--- src/rtl/rom_arbiter.sv ---
// Two-port arbiter for a shared synchronous-read ROM: IF and LD each get one
// outstanding read, and results are held until the owning port accepts them.
module rom_arbiter #(
  parameter int unsigned ADDR_W = 32,
  parameter int unsigned DATA_W = 32,
  parameter int unsigned IDX_W  = 8,
  parameter bit          RR_EN  = 1'b1
) (
  input  logic              clk,
  input  logic              rst_n,
  input  logic              if_req_valid,
  input  logic [ADDR_W-1:0] if_req_addr,
  output logic              if_req_ready,
  output logic              if_rsp_valid,
  output logic [DATA_W-1:0] if_rsp_data,
  output logic              if_rsp_err,
  input  logic              if_rsp_ready,
  input  logic              ld_req_valid,
  input  logic [ADDR_W-1:0] ld_req_addr,
  output logic              ld_req_ready,
  output logic              ld_rsp_valid,
  output logic [DATA_W-1:0] ld_rsp_data,
  output logic              ld_rsp_err,
  input  logic              ld_rsp_ready,
  output logic [ADDR_W-1:0] rom_address,
  input  logic [DATA_W-1:0] rom_data
);

  localparam logic [1:0] S_IDLE = 2'd0;
  localparam logic [1:0] S_WAIT = 2'd1;
  localparam logic [1:0] S_HOLD = 2'd2;

  // Index 0 = IF, index 1 = LD
  logic [1:0]        r_st      [2];
  logic [DATA_W-1:0] r_hold    [2];
  logic              r_err     [2];
  logic              r_last_ld;
  logic [ADDR_W-1:0] r_last_addr;

  logic              w_req_valid [2];
  logic [ADDR_W-1:0] w_req_addr  [2];
  logic              w_rsp_ready [2];
  logic              w_elig      [2];
  logic              w_grant     [2];
  logic              w_addr_err  [2];

  assign w_req_valid[0] = if_req_valid;
  assign w_req_valid[1] = ld_req_valid;
  assign w_req_addr[0]  = if_req_addr;
  assign w_req_addr[1]  = ld_req_addr;
  assign w_rsp_ready[0] = if_rsp_ready;
  assign w_rsp_ready[1] = ld_rsp_ready;

  always_comb begin
    for (int unsigned p = 0; p < 2; p++) begin
      w_elig[p]     = (r_st[p] == S_IDLE) && w_req_valid[p];
      w_addr_err[p] = (w_req_addr[p][1:0] != 2'b00) ||
                      ((w_req_addr[p] >> (IDX_W + 2)) != '0);
    end
  end

  // On a tie, LD wins unless round-robin says IF is owed the slot
  always_comb begin
    w_grant[0] = 1'b0;
    w_grant[1] = 1'b0;
    if (w_elig[0] && w_elig[1]) begin
      w_grant[1] = !RR_EN || !r_last_ld;
      w_grant[0] = !w_grant[1];
    end else begin
      w_grant[0] = w_elig[0];
      w_grant[1] = w_elig[1];
    end
  end

  always_comb begin
    rom_address = r_last_addr;
    if (w_grant[1])      rom_address = ld_req_addr;
    else if (w_grant[0]) rom_address = if_req_addr;
  end

  always_ff @(posedge clk or negedge rst_n) begin
    if (!rst_n) begin
      for (int unsigned p = 0; p < 2; p++) begin
        r_st[p]   <= S_IDLE;
        r_hold[p] <= '0;
        r_err[p]  <= 1'b0;
      end
      r_last_ld   <= 1'b0;
      r_last_addr <= '0;
    end else begin
      if (w_grant[0] || w_grant[1]) begin
        r_last_ld   <= w_grant[1];
        r_last_addr <= rom_address;
      end
      for (int unsigned p = 0; p < 2; p++) begin
        case (r_st[p])
          S_IDLE: if (w_grant[p]) begin
            r_st[p]  <= S_WAIT;
            r_err[p] <= w_addr_err[p];
          end
          // rom_data is only ours for this one cycle; latch it if the port stalls
          S_WAIT: if (w_rsp_ready[p]) r_st[p] <= S_IDLE;
                  else begin
                    r_st[p]   <= S_HOLD;
                    r_hold[p] <= rom_data;
                  end
          S_HOLD: if (w_rsp_ready[p]) r_st[p] <= S_IDLE;
          default: r_st[p] <= S_IDLE;
        endcase
      end
    end
  end

  assign if_req_ready = w_grant[0];
  assign ld_req_ready = w_grant[1];
  assign if_rsp_valid = (r_st[0] != S_IDLE);
  assign ld_rsp_valid = (r_st[1] != S_IDLE);
  assign if_rsp_data  = (r_st[0] == S_WAIT) ? rom_data : r_hold[0];
  assign ld_rsp_data  = (r_st[1] == S_WAIT) ? rom_data : r_hold[1];
  assign if_rsp_err   = r_err[0] && if_rsp_valid;
  assign ld_rsp_err   = r_err[1] && ld_rsp_valid;

endmodule

--- config.mk ---
export PLATFORM = asap7
export DESIGN_NAME = rom_arbiter
export DESIGN_NICKNAME = d
export VERILOG_FILES = /design/src/rtl/rom_arbiter.sv
export SDC_FILE = /design/constraint.sdc
export NUM_CORES = 1
export LEC_CHECK = 0
export BUFFER_PORTS_ARGS = -buffer_cell BUFx4_ASAP7_75t_R
export CAP_MARGIN = 40
export CORE_ASPECT_RATIO = 0.5
export CORE_MARGIN = 1
export CORE_UTILIZATION = 53
export CORNER = BC
export DETAILED_ROUTE_END_ITERATION = 8
export MAX_ROUTING_LAYER = M5
export PLACE_DENSITY = 0.79
export REMOVE_ABC_BUFFERS = 1
export SYNTH_ARGS = -nofsm -noshare
export SYNTH_HDL_FRONTEND = slang
export SYNTH_SLANG_ARGS = --single-unit
--- constraint.sdc ---
# times in ps, capacitances in fF
create_clock -name clk -period 200 [get_ports clk]
set_input_delay 10 -clock clk [delete_from_list [all_inputs] [get_ports clk]]
set_output_delay 10 -clock clk [all_outputs]
set_load 3 [all_outputs]
--- asap7_excerpts/config.mk ---
# Some lines of asap7/config.mk
# The design's config.mk overrides what is set with ?=.
export DONT_USE_CELLS          = *x1p*_ASAP7* *xp*_ASAP7*
export DONT_USE_CELLS          += SDF* ICG*
export IO_PLACER_H             ?= M4
export IO_PLACER_V             ?= M5
export MIN_ROUTING_LAYER       ?= M2
export MIN_CLK_ROUTING_LAYER   ?= M4
export MAX_ROUTING_LAYER       ?= M7
--- asap7_excerpts/tech.lef ---
# Some lines of asap7/lef/asap7_tech_1x_201209.lef
LAYER M2
  TYPE ROUTING ;
  DIRECTION HORIZONTAL ;
  WIDTH 0.018 ;
  PITCH 0.045 0.036 ;
END M2
LAYER M3
  TYPE ROUTING ;
  DIRECTION VERTICAL ;
  PITCH 0.036 ;
  WIDTH 0.018 ;
END M3
LAYER M4
  TYPE ROUTING ;
  DIRECTION HORIZONTAL ;
  PITCH 0.048 ;
  WIDTH 0.024 ;
END M4
LAYER M5
  TYPE ROUTING ;
  DIRECTION VERTICAL ;
  PITCH 0.048 ;
  WIDTH 0.024 ;
END M5
LAYER M6
  TYPE ROUTING ;
  DIRECTION HORIZONTAL ;
  PITCH 0.064 ;
  WIDTH 0.032 ;
END M6
LAYER M7
  TYPE ROUTING ;
  DIRECTION VERTICAL ;
  PITCH 0.064 ;
  WIDTH 0.032 ;
  TYPE ROUTING ;
  DIRECTION VERTICAL ;
END M7
# Some lines of asap7/lef/asap7sc7p5t_28_R_1x_220121a.lef
SITE asap7sc7p5t
  CLASS CORE ;
  SIZE 0.054 BY 0.270 ;
END asap7sc7p5t
--- asap7_excerpts/setRC.tcl ---
# Some lines of asap7/setRC.tcl
# kohm/um and fF/um, for estimates until the routed wires are extracted.
set_layer_rc -layer M2 -resistance 4.62311E-02 -capacitance 1.84542E-01
set_layer_rc -layer M3 -resistance 3.63251E-02 -capacitance 1.53955E-01
set_layer_rc -layer M4 -resistance 2.03083E-02 -capacitance 1.89434E-01
set_layer_rc -layer M5 -resistance 1.93005E-02 -capacitance 1.71593E-01
set_layer_rc -layer M6 -resistance 1.18619E-02 -capacitance 1.76146E-01
set_layer_rc -layer M7 -resistance 1.25311E-02 -capacitance 1.47030E-01
set_wire_rc -signal -resistance 3.23151E-02 -capacitance 1.73323E-01
set_wire_rc -clock -resistance 5.13971E-02 -capacitance 1.44549E-01
--- asap7_excerpts/cells.lib ---
/* Excerpt of the cell library that the flow read, with its values unchanged. Cells: for some kinds
   of gate, the type with the most total area after synthesis of run 1. Some cells of the worst
   setup path after synthesis of run 1 are included. Delay tables are given for some arcs of that
   path. Of an arc's conditions, only those that set its delay on the path are kept. The other
   tables are samples, cut to their first index points. All files have the units and conditions of
   the first. Other cells, attributes and tables are omitted. */
/* asap7/lib/NLDM/asap7sc7p5t_AO_RVT_FF_nldm_211120.lib.gz */
library (asap7sc7p5t_AO_RVT_FF_nldm_211120) {
  delay_model : table_lookup;
  capacitive_load_unit (1,ff);
  leakage_power_unit : "1pW";
  time_unit : "1ps";
  voltage_unit : "1V";
  nom_temperature : 0;
  nom_voltage : 0.77;
  operating_conditions (PVT_0P77V_0C) {
    process : 1;
    temperature : 0;
    voltage : 0.77;
  }
  cell (AO21x1_ASAP7_75t_R) {
    area : 0.08748;
    leakage_power () {
      value : 82.0151;
    }
    pin (Y) {
      direction : output;
      function : "(A1 * A2) + (B)";
      max_capacitance : 46.08;
    }
    pin (A1) {
      direction : input;
      capacitance : 0.620008;
    }
    pin (A2) {
      direction : input;
      capacitance : 0.634173;
    }
    pin (B) {
      direction : input;
      capacitance : 0.634463;
    }
  }
}
/* asap7/lib/NLDM/asap7sc7p5t_OA_RVT_FF_nldm_211120.lib.gz */
library (asap7sc7p5t_OA_RVT_FF_nldm_211120) {
  lu_table_template (delay_template_7x7_x1) {
    variable_1 : input_net_transition;
    variable_2 : total_output_net_capacitance;
  }
  power_lut_template (power_template_7x7_x1) {
    variable_1 : input_transition_time;
    variable_2 : total_output_net_capacitance;
  }
  cell (OA222x2_ASAP7_75t_R) {
    area : 0.17496;
    leakage_power () {
      value : 140.729;
    }
    pin (Y) {
      direction : output;
      function : "(A1 * B1 * C1) + (A1 * B1 * C2) + (A1 * B2 * C1) + (A1 * B2 * C2) + (A2 * B1 * C1) + (A2 * B1 * C2) + (A2 * B2 * C1) + (A2 * B2 * C2)";
      max_capacitance : 92.16;
      internal_power () {
        related_pin : "C2";
        when : "(!A1 * A2 * !B1 * B2 * !C1)";
        rise_power (power_template_7x7_x1) {
          index_1 ("5, 10");
          index_2 ("1.44, 2.88");
          values ( \
            "0.223262, 0.224156", \
            "0.220103, 0.220838" \
          );
        }
      }
    }
    pin (A1) {
      direction : input;
      capacitance : 0.652848;
    }
    pin (A2) {
      direction : input;
      capacitance : 0.609361;
    }
    pin (B1) {
      direction : input;
      capacitance : 0.608128;
    }
    pin (B2) {
      direction : input;
      capacitance : 0.56258;
    }
    pin (C1) {
      direction : input;
      capacitance : 0.611638;
    }
    pin (C2) {
      direction : input;
      capacitance : 0.578249;
    }
  }
  cell (OAI21x1_ASAP7_75t_R) {
    area : 0.11664;
    pin (Y) {
      direction : output;
      function : "(!A1 * !A2) + (!B)";
      max_capacitance : 46.08;
      timing () {
        related_pin : "B";
        timing_sense : negative_unate;
        timing_type : combinational;
        when : "(!A1 * A2)";
        cell_rise (delay_template_7x7_x1) {
          index_1 ("5, 10, 20, 40, 80, 160, 320");
          index_2 ("0.72, 1.44, 2.88, 5.76, 11.52, 23.04, 46.08");
          values ( \
            "4.5153, 5.54415, 7.57303, 11.4357, 19.1459, 34.3898, 64.7947", \
            "5.77036, 7.0775, 9.24196, 13.1404, 20.8487, 36.113, 66.6582", \
            "7.50921, 9.28714, 12.1151, 16.6274, 24.3531, 39.5391, 69.91", \
            "9.86958, 12.2873, 16.1448, 22.1334, 31.2917, 46.626, 77.0045", \
            "13.2078, 16.3835, 21.5228, 29.6533, 41.9807, 60.5372, 91.1939", \
            "17.9193, 22.0923, 29.0096, 39.9201, 56.6237, 81.5074, 118.539", \
            "24.5461, 30.0234, 39.1347, 53.7712, 76.0547, 110.118, 159.793" \
          );
        }
      }
    }
    pin (A1) {
      direction : input;
      capacitance : 1.23921;
    }
    pin (A2) {
      direction : input;
      capacitance : 1.07892;
    }
    pin (B) {
      direction : input;
      capacitance : 1.37889;
    }
  }
}
/* asap7/lib/NLDM/asap7sc7p5t_SIMPLE_RVT_FF_nldm_211120.lib.gz */
library (asap7sc7p5t_SIMPLE_RVT_FF_nldm_250407) {
  lu_table_template (delay_template_7x7) {
    variable_1 : input_net_transition;
    variable_2 : total_output_net_capacitance;
  }
  cell (AND3x4_ASAP7_75t_R) {
    area : 0.20412;
    pin (Y) {
      direction : output;
      function : "(A * B * C)";
      max_capacitance : 184.32;
      timing () {
        related_pin : "B";
        timing_sense : positive_unate;
        timing_type : combinational;
        cell_fall (delay_template_7x7) {
          index_1 ("5, 10, 20, 40, 80, 160, 320");
          index_2 ("2.88, 5.76, 11.52, 23.04, 46.08, 92.16, 184.32");
          values ( \
            "18.6587, 21.1492, 25.2565, 32.5066, 46.2164, 73.2667, 127.207", \
            "20.3206, 22.814, 26.9339, 34.1943, 47.9053, 74.9622, 128.908", \
            "23.7118, 26.1985, 30.3186, 37.589, 51.3077, 78.3746, 132.322", \
            "29.7758, 32.3238, 36.4965, 43.7916, 57.5152, 84.572, 138.489", \
            "38.5583, 41.3224, 45.7147, 53.1642, 66.9632, 93.9898, 147.918", \
            "51.1877, 54.3184, 58.9912, 66.7258, 80.5844, 107.654, 161.604", \
            "69.8886, 73.3762, 78.6784, 86.8982, 101.028, 128.008, 181.852" \
          );
        }
      }
    }
    pin (A) {
      direction : input;
      capacitance : 1.08526;
    }
    pin (B) {
      direction : input;
      capacitance : 1.04071;
    }
    pin (C) {
      direction : input;
      capacitance : 1.07619;
    }
  }
  cell (NAND2x1_ASAP7_75t_R) {
    area : 0.08748;
    cell_leakage_power : 73.0228;
    leakage_power () {
      value : 73.0228;
    }
    pin (Y) {
      direction : output;
      function : "(!A) + (!B)";
      max_capacitance : 46.08;
    }
    pin (A) {
      direction : input;
      capacitance : 1.07898;
    }
    pin (B) {
      direction : input;
      capacitance : 1.08055;
    }
  }
  cell (NOR2x1_ASAP7_75t_R) {
    area : 0.08748;
    cell_leakage_power : 45.8729;
    leakage_power () {
      value : 45.8729;
    }
    pin (Y) {
      direction : output;
      function : "(!A * !B)";
      max_capacitance : 46.08;
    }
    pin (A) {
      direction : input;
      capacitance : 1.08944;
    }
    pin (B) {
      direction : input;
      capacitance : 1.10419;
    }
  }
}
/* asap7/lib/NLDM/asap7sc7p5t_SEQ_RVT_FF_nldm_220123.lib */
library (asap7sc7p5t_SEQ_RVT_FF_nldm_220123) {
  power_lut_template (passive_power_template_7x1) {
    variable_1 : input_transition_time;
  }
  cell (DFFASRHQNx1_ASAP7_75t_R) {
    area : 0.37908;
    leakage_power () {
      value : 190.671;
    }
    pin (QN) {
      direction : output;
      function : "IQN";
      max_capacitance : 46.08;
    }
    pin (CLK) {
      direction : input;
      capacitance : 0.503152;
      internal_power () {
        when : "(!D * !RESETN * !SETN * !QN)";
        rise_power (passive_power_template_7x1) {
          index_1 ("5, 10, 20");
          values ( \
            "0.3345, 0.32966, 0.324972" \
          );
        }
      }
    }
    pin (D) {
      direction : input;
      capacitance : 0.623429;
    }
    pin (RESETN) {
      direction : input;
      capacitance : 0.802909;
    }
    pin (SETN) {
      direction : input;
      capacitance : 1.16446;
    }
    ff (IQN,IQNN) {
      clear : "!SETN";
      clocked_on : "CLK";
      next_state : "!D";
      preset : "!RESETN";
    }
  }
}
# Yosys cells after proc, flatten, opt, wreduce, memory -nomap -nowiden

Cells that the tools add are included.

Equal/unequal tests: 8
Reduce and logical (&&, ||, !) cells: 23
Mux-type cells: 13
Bitwise logic cells: 2

Operators by type and width:

| kind                                                             | count |
|---|---|
| 32-bit two-way mux                                               | 4 |
| 32-bit nonzero test                                              | 2 |
| 2-bit two-way mux                                                | 7 |
| 2-bit case mux with 3 select lines                               | 2 |
| 2-bit AND reduction                                              | 6 |
| 2-bit != test (second input constant)                            | 4 |
| 2-bit nonzero test                                               | 4 |
| 1-bit logical AND                                                | 5 |
| 2-bit by 1-bit == test with 1-bit output (second input constant) | 2 |
| 2-bit == test (second input constant)                            | 2 |
| 2-bit logical NOT                                                | 2 |
| 1-bit logical OR                                                 | 3 |
| 1-bit inverter                                                   | 2 |
| 1-bit logical NOT                                                | 1 |

Output and inout port bits: 102
Bits of input ports: 102
Register bits after elaboration: 103

# Depth between registers and ports, before layout

Gate-level depths: netlist of run 1.

Depth in word-level cells: 6
Depth in mapped cells: 6

# Worst setup path before layout of run 1

Ideal clock, no wire load.

Path type: register to output
Start: register r_st[0] (netlist bit)
End: output rom_address[0]
Slack: 30.8 ps
Buffers on the path: 2
Data arrival time: 159.2 ps
Cell stages (with the launch flop): 6
Path through: DFFASRHQNx1 > AND3x4 > OAI21x1 > BUFx4f > BUFx3 > OA222x2

Longest elaborated chain between the ends: 6

RTL lines:

| what                              | RTL line | source |
|---|---|---|
| from (decl)                       | 34       | `logic [1:0] r_st [2];` |
| from (signal, indexed assignment) | 84       | `r_st[p] <= S_IDLE;` |
| from (signal, indexed assignment) | 98       | `r_st[p] <= S_WAIT;` |
| from (signal, indexed assignment) | 102      | `S_WAIT: if (w_rsp_ready[p]) r_st[p] <= S_IDLE;` |
| 2-bit logical NOT (*)             | 56       | `w_elig[p] = (r_st[p] == S_IDLE) && w_req_valid[p];` |
| 1-bit logical AND (*)             | 56       |  |
| 1-bit logical AND                 | 66       | `if (w_elig[0] && w_elig[1]) begin` |
| 2-bit two-way mux (*)             | 66       |  |
| 32-bit two-way mux                | 78       | `else if (w_grant[0]) rom_address = if_req_addr;` |
| 32-bit two-way mux (*)            | 77       | `if (w_grant[1]) rom_address = ld_req_addr;` |
| to (decl)                         | 25       | `output logic [ADDR_W-1:0] rom_address,` |

Every way passes the cells marked *; elsewhere a longest branch is shown, timed or not.

# Worst setup path after layout of run 1

Start: register r_st[3] (netlist bit)
End: output if_rsp_data[10]

Longest elaborated chain between the ends: 2

RTL lines:

| what                                     | RTL line | source |
|---|---|---|
| 2-bit by 1-bit == test with 1-bit output | 118      | `assign if_rsp_data = (r_st[0] == S_WAIT) ? rom_data : r_hold[0];` |
| 32-bit two-way mux                       | 118      |  |
| to (decl)                                | 15       | `output logic [DATA_W-1:0] if_rsp_data,` |

No other way between the ends.

# Cells and area after synthesis of run 1, for the excerpt's cell types

Instances and area:

| library cell                  | count | area (µm²) |
|---|---|---|
| DFFASRHQNx1                   | 103   | 39.045 |
| OA222x2                       | 62    | 10.848 |
| NOR2x1                        | 67    | 5.861 |
| NAND2x1                       | 66    | 5.774 |
| AO21x1                        | 65    | 5.686 |
| AND3x4                        | 1     | 0.204 |
| OAI21x1                       | 1     | 0.117 |
| types not in the excerpt (17) | 188   | 16.927 |
| total                         | 553   | 84.462 |

# Cell delays on the worst setup path before layout of run 1

Ideal clock, no wire load.

Path type: register to output
Launch clock arrival: 0.0 ps

Arc by arc:

| library cell | timing arc | transitions  | input slew (ps) | fanout | output load (fF) | cell delay (ps) | arrival at the output (ps) |
|---|---|---|---|---|---|---|---|
| DFFASRHQNx1  | CLK -> QN  | rise -> fall | 0.0             | 6      | 4.86             | 51.8            | 51.8 |
| AND3x4       | B -> Y     | fall -> fall | 36.2            | 3      | 2.66             | 28.4            | 80.3 |
| OAI21x1      | B -> Y     | fall -> rise | 8.9             | 4      | 2.93             | 8.9             | 89.2 |
| BUFx4f       | A -> Y     | rise -> rise | 26.7            | 10     | 6.44             | 20.5            | 109.7 |
| BUFx3        | A -> Y     | rise -> rise | 13.2            | 10     | 6.01             | 18.8            | 128.5 |
| OA222x2      | A2 -> Y    | rise -> rise | 15.2            | 1      | 3.00             | 30.7            | 159.2 |

Data arrival time: 159.2 ps
Data required time: 190.0 ps
Slack: 30.8 ps

==> results of run 1 <==
[routing by layer]
metal | vias to the layer above | part of all wire, %
M1 | 3055 | -
M2 | 4926 | 26
M3 | 1472 | 48
M4 | 293 | 18
M5 | 0 | 7.6
M6 | 0 | 0
M7 | - | 0
[critical path, stage by stage (launching register included)]
cell and delay, ps:
DFFASRHQNx1 50, BUFx3 18, BUFx6f 13, INVx5 6, NOR2x2 16, BUFx6f 18
BUFx12f 14, NOR2x1 9, AO21x1 19, BUFx4f 15
[final cells by class]
cell class | instances | area share (%)
clock inverter | 6 | 0.5722
clock buffer | 10 | 0.7529
tap | 64 | 1.285
timing repair buffer | 513 | 36.37
multi-input combinational | 359 | 29.67
sequential | 103 | 26.88
tie | 103 | 3.102
inverter | 42 | 1.365
[registers in the layout, indices dropped and copies added (netlist names)]
signal / flops
r_hold: 64
r_st: 4
r_err: 2
r_last_addr: 32
r_last_ld: 1
[cell usage in the layout (no fill, tap or decap), types with 17 or more instances in the layout]
cell type,synthesis,layout
BUFx2,13,204
OA21x2,69,69
BUFx12f,0,17
NAND2x1,66,32
DFFASRHQNx1,103,103
INVx1,41,38
BUFx4,0,124
AO21x1,65,65
TIEHIx1,1,103
BUFx6f,13,74
OA222x2,62,62
NOR2x2,0,40
BUFx4f,3,63
NAND2x2,0,34
NOR2x1,67,28
BUFx3,21,39
[worst paths after layout]
kind	start	endpoint	slack, ps	depth (start not counted)
hold reg to reg	r_hold[33]	r_hold[33]	51	2
hold / removal	rom_data[31]	r_hold[31]	0.7	4
setup reg to reg	r_st[2]	r_hold[53]	-21	8
min in group asynchronous	rst_n	r_last_addr[18]	9	5
max in group asynchronous	rst_n	r_hold[24]	119	5
setup / recovery	r_st[3]	if_rsp_data[10]	-51	9
[cell families after synthesis]
kind of cell	count (synthesis)
and+or+nand+nor	156
other	1
DFF	103
AOI/OAI and AO/OA	201
buffers and inverters	92
[cell usage after synthesis (3+ instances only)]
library cell / instances / area [um2]
OR4x1: 8 / 0.8165
BUFx4f: 3 / 0.3499
INVx1: 41 / 1.793
DFFASRHQNx1: 103 / 39.05
NAND2x1: 66 / 5.774
OR5x1: 6 / 0.6998
AO21x1: 65 / 5.686
BUFx2: 13 / 0.9477
NOR2x1: 67 / 5.861
AND2x2: 4 / 0.3499
BUFx6f: 13 / 1.895
OA21x2: 69 / 7.042
OA222x2: 62 / 10.85
BUFx3: 21 / 1.837
[timing repair]
item	CTS	global route
pin swaps	7	14
gates cloned	14	15
resized for setup	191	122
endpoints found under the hold margin	143	11
hold buffers	193	11
setup buffers	32	32
setup endpoints to repair	97	188
[stage by stage]
stage,instances,power [W]
floorplan,605,0.003724
global placement,897,0.004741
detailed placement,897,0.004765
CTS,1152,0.005894
global route,1200,0.006613
finish,1200,0.006529
[power groups by stage]
stage / sequential (W) / clock [W] / combinational, W
final: 0.00176 / 0.000469 / 0.00430
after global placement: 0.00164 / 0 / 0.00310
after detailed placement: 0.00164 / 0 / 0.00312
after global routing: 0.00176 / 0.000473 / 0.00438
after floorplan: 0.00162 / 0 / 0.00211
after CTS: 0.00164 / 0.000446 / 0.00381
==> flow_metrics.env, run 1 <==
export IMPL_avgSynthCellArea_um2=0.1527
export IMPL_vdd_drop_max_v=0.01258
export IMPL_wl_um=3746
export IMPL_drtPass1Iterations=4
export IMPL_worst_pin_slew_ps=183.4
export IMPL_worst_slack_ps=-51.10
export IMPL_synth_cell_types=24
export IMPL_multi_input_area_um2=43.08
export IMPL_grtUsageTotal_pct=20.41
export IMPL_wl_m4_um=685
export IMPL_die_area_um2=216.9
export IMPL_cap_violations=0
export IMPL_switchingPower_w=0.002582
export IMPL_netSwitchingFraction_pct=39.54
export IMPL_final_nets=1233
export IMPL_rsz0062_at_grt="yes"
export IMPL_async_flop_share_pct=100.0
export IMPL_synth_compound_area_share_pct=28.69
export IMPL_fin_worst_skew_ps=4.576
export IMPL_areaGrowthSynthToFinish_pct=71.95
export IMPL_m4_usage_pct=5.685
export IMPL_wire_per_inst_um=3.122
export IMPL_h_tree_depth=3
export IMPL_viasPerCell=8.122
export IMPL_intPower_w=0.003947
export IMPL_cts_sink_count=103
export IMPL_grt_pass1_vias=8122
export IMPL_remaining_drc_errors=0
export IMPL_clock_power_share_pct=7.2
export IMPL_power_density_nw_per_um2=44960
export IMPL_cts_path_max_buffers=2
export IMPL_yosys_area_share_xor_xnor_pct=0
export IMPL_required_ps=190
export IMPL_cts_inserted_buffers=9
export IMPL_pre_cts_slack_ps=11.24
export IMPL_root_buffer="BUFx4"
export IMPL_fin_crit_sh_pct=125.6
export IMPL_violations="setup timing"
export IMPL_ios=204
export IMPL_cts_tree="done"
export IMPL_startpoint_type="flip-flop"
export IMPL_dpl_cell_area_um2=109.8
export IMPL_synth_simple_area_share_pct=16.88
export IMPL_wl_m2_um=962
export IMPL_diodes=0
export IMPL_gp_congestion=0.6216
export IMPL_synth_adder_area_share_pct=0
export IMPL_synth_area_um2=84.46
export IMPL_fmax_mhz=3982
export IMPL_ys_seq_area_share_pct=46.23
export IMPL_drive_above_1_share_pct=66.20
export IMPL_ant_nets=0
export IMPL_start_util_pct=54.86
export IMPL_grt_max_degree=45
export IMPL_finalHoldViolCount=0
export IMPL_numPortBuffers=203
export IMPL_dp_hpwl_um=1484
export IMPL_drtIter0Drc=338
export IMPL_cp_max_fo=7
export IMPL_final_area_um2=145.2
export IMPL_coreArea_um2=154.0
export IMPL_min_period_ps=251.1
export IMPL_hold_ws_ps=0.6690
export IMPL_synth_seq_cells=103
export IMPL_path_class="flip-flop to output pin"
export IMPL_cellLeakagePower_nw=89.51
export IMPL_synth_flop_cell="DFFASRHQNx1"
export IMPL_die_h_um=10.93
export IMPL_seq_power_share_pct=26.9
export IMPL_clk_latency_ps=52
export IMPL_clk_pin_slew_ps=28
export IMPL_outcome="finished with violations"
export IMPL_synth_comb_area_leader="compound AO/OA/AOI/OAI gates"
export IMPL_wl_m3_um=1815
export IMPL_cp_end_kind="output pin"
export IMPL_grt_pass1_wl_um=4341
export IMPL_fillers=345
export IMPL_synth_cells=553
export IMPL_setup_violations=181
export IMPL_tns_ps=-4644
export IMPL_max_slew_margin_pct=42.67
export IMPL_grt_busiest_layer="M2"
export IMPL_critPathArrivalTime_ps=241
export IMPL_pwr_share_comb_pct=65.9
export IMPL_grt_use_m2_pct=34.54
export IMPL_grt_overflow=0
export IMPL_min_path_type="input pin to flip-flop"
export IMPL_rows=32
export IMPL_finalMaxSlewViolations=0
export IMPL_utilization_pct=94.33
export IMPL_die_w_um=19.85
export IMPL_ff_latch_area_um2=39.05
export IMPL_yosys_warnings=1
export IMPL_m3_usage_pct=32.01
export IMPL_dr_total_vias=9746
Power figures use the tool's default switching activity.
==> run 2: changes to the inputs <==
--- a/config.mk
+++ b/config.mk
@@ -5,15 +5,16 @@
 export SDC_FILE = /design/constraint.sdc
 export NUM_CORES = 1
 export LEC_CHECK = 0
+export ABC_AREA = 1
 export BUFFER_PORTS_ARGS = -buffer_cell BUFx4_ASAP7_75t_R
 export CAP_MARGIN = 40
 export CORE_ASPECT_RATIO = 0.5
-export CORE_MARGIN = 1
-export CORE_UTILIZATION = 53
+export CORE_MARGIN = 2.5
+export CORE_UTILIZATION = 54
 export CORNER = BC
 export DETAILED_ROUTE_END_ITERATION = 8
 export MAX_ROUTING_LAYER = M5
-export PLACE_DENSITY = 0.79
+export PLACE_DENSITY = 0.89
 export REMOVE_ABC_BUFFERS = 1
 export SYNTH_ARGS = -nofsm -noshare
 export SYNTH_HDL_FRONTEND = slang
==> run 2 against run 1 <==
The flow still finishes with violations (setup timing). Count of clock-buffer cells in the layout is the same. Sequential power is essentially flat. Design area up 9.2%. Clock power fell by 7.0%. Critical path type unchanged. Highest routed layer unchanged.
==> flow_metrics.env, run 2 <==
export IMPL_synth_area_leaders="DFFASRHQNx1, OAI21x1, NOR2x1"
export IMPL_setup_violations=175
export IMPL_avgSynthCellArea_um2=0.1403
export IMPL_drtPass1Iterations=4
export IMPL_yosysMostFrequentCell="NOR2x1"
export IMPL_viasPerCell=7.614
export IMPL_synth_cells=666
export IMPL_ant_nets=0
export IMPL_synth_comb_area_leader="compound AO/OA/AOI/OAI gates"
export IMPL_cts_sink_count=103
export IMPL_clk_pin_slew_ps=24
export IMPL_fin_crit_sh_pct=127.7
export IMPL_h_tree_depth=3
export IMPL_cpPeakStageDelay_ps=56
export IMPL_top_regs="r_hold x64, r_last_addr x32, r_st x4"
export IMPL_synth_flop_cell="DFFASRHQNx1"
export IMPL_die_w_um=23.60
export IMPL_start_util_pct=56.60
export IMPL_remaining_drc_errors=0
export IMPL_synth_simple_area_share_pct=25.53
export IMPL_largest_reg_flops=64
export IMPL_ff_latch_area_um2=39.05
export IMPL_hold_ws_ps=0.4595
export IMPL_synth_seq_cells=103
export IMPL_cellLeakagePower_nw=98.40
export IMPL_startpoint_type="flip-flop"
export IMPL_rsz0062_at_grt="yes"
export IMPL_cts_inserted_buffers=9
export IMPL_required_ps=190
export IMPL_dr_total_vias=10230
export IMPL_grt_max_degree=46
export IMPL_drive_above_1_share_pct=57.95
export IMPL_dp_hpwl_um=1890
export IMPL_grt_overflow=0
export IMPL_max_slew_margin_pct=45.70
export IMPL_wl_um=4353
export IMPL_layout_common_cells="BUFx2, BUFx4, BUFx6f"
export IMPL_fin_worst_skew_ps=3.893
export IMPL_violations="setup timing"
export IMPL_rows=33
export IMPL_cap_violations=0
export IMPL_synth_area_leader_cell="DFFASRHQNx1"
export IMPL_worst_pin_slew_ps=173.8
export IMPL_multi_input_area_um2=53.07
export IMPL_grtUsageTotal_pct=15.64
export IMPL_cts_path_max_buffers=2
export IMPL_pre_cts_slack_ps=-6.813
export IMPL_numPortBuffers=203
export IMPL_fillers=280
export IMPL_synth_cell_types=21
export IMPL_critPathArrivalTime_ps=245
export IMPL_ys_seq_area_share_pct=41.80
export IMPL_wire_per_inst_um=3.241
export IMPL_clk_latency_ps=51
export IMPL_outcome="finished with violations"
export IMPL_fmax_mhz=3917
export IMPL_synth_common_cells="NOR2x1, DFFASRHQNx1, OAI21x1, NAND2x1, AO21x1"
export IMPL_cp_end_kind="output pin"
export IMPL_yosys_warnings=1
export IMPL_grt_pass1_wl_um=5156
export IMPL_grt_pass1_vias=8712
export IMPL_min_period_ps=255.3
export IMPL_synth_adder_area_share_pct=0
export IMPL_path_class="flip-flop to output pin"
export IMPL_areaGrowthSynthToFinish_pct=69.72
export IMPL_synth_area_um2=93.41
export IMPL_power_density_nw_per_um2=47110
export IMPL_finalHoldViolCount=0
export IMPL_finalMaxSlewViolations=0
export IMPL_final_nets=1374
export IMPL_min_path_type="input pin to flip-flop"
export IMPL_coreArea_um2=165.0
export IMPL_cp_max_fo=5
export IMPL_ios=204
export IMPL_diodes=0
export IMPL_async_flop_share_pct=100.0
export IMPL_die_area_um2=337.5
export IMPL_netlist_area_leader_share_pct=41.80
export IMPL_worst_slack_ps=-55.30
export IMPL_yosys_area_share_xor_xnor_pct=0
export IMPL_root_buffer="BUFx4"
export IMPL_final_common_cell="BUFx2"
export IMPL_slowest_stage="DFFASRHQNx1"
export IMPL_drtIter0Drc=181
export IMPL_gp_congestion=0.6141
export IMPL_synth_compound_area_share_pct=25.88
export IMPL_path_cells="NAND2x2, NOR2x2, OAI21x1, BUFx6f, INVx8, BUFx12f, NAND2x2, OAI21x1, BUFx4f"
export IMPL_vdd_drop_max_v=0.01582
export IMPL_cts_tree="done"
export IMPL_top_register="r_hold"
export IMPL_die_h_um=14.30
-- run 2: final timing paths --
kind / from / endpoint / slack, ps / depth (start not counted)
hold / removal: ld_req_addr[14] / r_last_addr[14] / 0.5 / 5
setup / recovery: r_st[0] / rom_address[2] / -55 / 9
setup reg to reg: r_st[0] / r_hold[5] / -17 / 10
hold reg to reg: r_last_addr[10] / r_last_addr[10] / 53 / 3
min in group asynchronous: rst_n / r_last_addr[22] / 11 / 5
max in group asynchronous: rst_n / r_err[1] / 116 / 5
-- run 2: cells by family after synthesis --
logic type | count (synthesis)
buffers and inverters | 83
and+or+nand+nor | 247
DFF | 103
AOI/OAI and AO/OA | 232
other | 1
-- run 2: metal layers --
layer,up-vias,global-route usage [%],wire length [um]
M1,3264,-,-
M2,5325,21.76,1081
M3,1362,27.71,2261
M4,274,4.308,664
M5,0,4.036,345
M6,0,-,0
M7,-,-,0
-- run 2: what timing repair did --
action / CTS / global route
hold buffers: 188 / 13
pin swaps: 22 / 30
gates cloned: 23 / 11
gates resized for setup: 239 / 141
endpoints found under the hold margin: 145 / 16
endpoints found under the setup margin: 98 / 174
setup buffers: 39 / 30
-- run 2: worst max-delay path, delay by kind of cell, from the launching register on --
family	cells	cell delay, ps
buf+inv	4	66
flops	1	56
simple gates	3	41
compound gates	2	22
-- run 2: metrics by stage --
stage	utilization [%]	total power (W)	setup TNS, ps	instances	area, um2
after floorplan	-	0.004192	-38806	726	93.47
after global placement	73.96	0.005391	-17.34	1049	122.1
after detailed placement	73.96	0.005438	-70.23	1049	122.1
after CTS	90.98	0.006845	-2555	1315	150.1
after global routing	96.07	0.007602	-4668	1343	158.5
final	96.07	0.007469	-3983	1343	158.5
-- run 2: layout make-up --
| type | instances | area share, % |
|---|---|---|
| tap | 66 | 1.214 |
| timing repair inverter | 2 | 0.1471 |
| tie | 103 | 2.842 |
| clock inverter | 6 | 0.3403 |
| clock buffer | 10 | 0.6253 |
| sequential | 103 | 24.63 |
| multi-input combinational | 480 | 33.47 |
| inverter | 41 | 1.241 |
| timing repair buffer | 532 | 35.49 |
-- run 2: power breakdown --
part           switching, W  internal (W)
Clock              0.000299      0.000137
Sequential         0.000422       0.00131
Combinational       0.00250       0.00280
Total               0.00322       0.00425
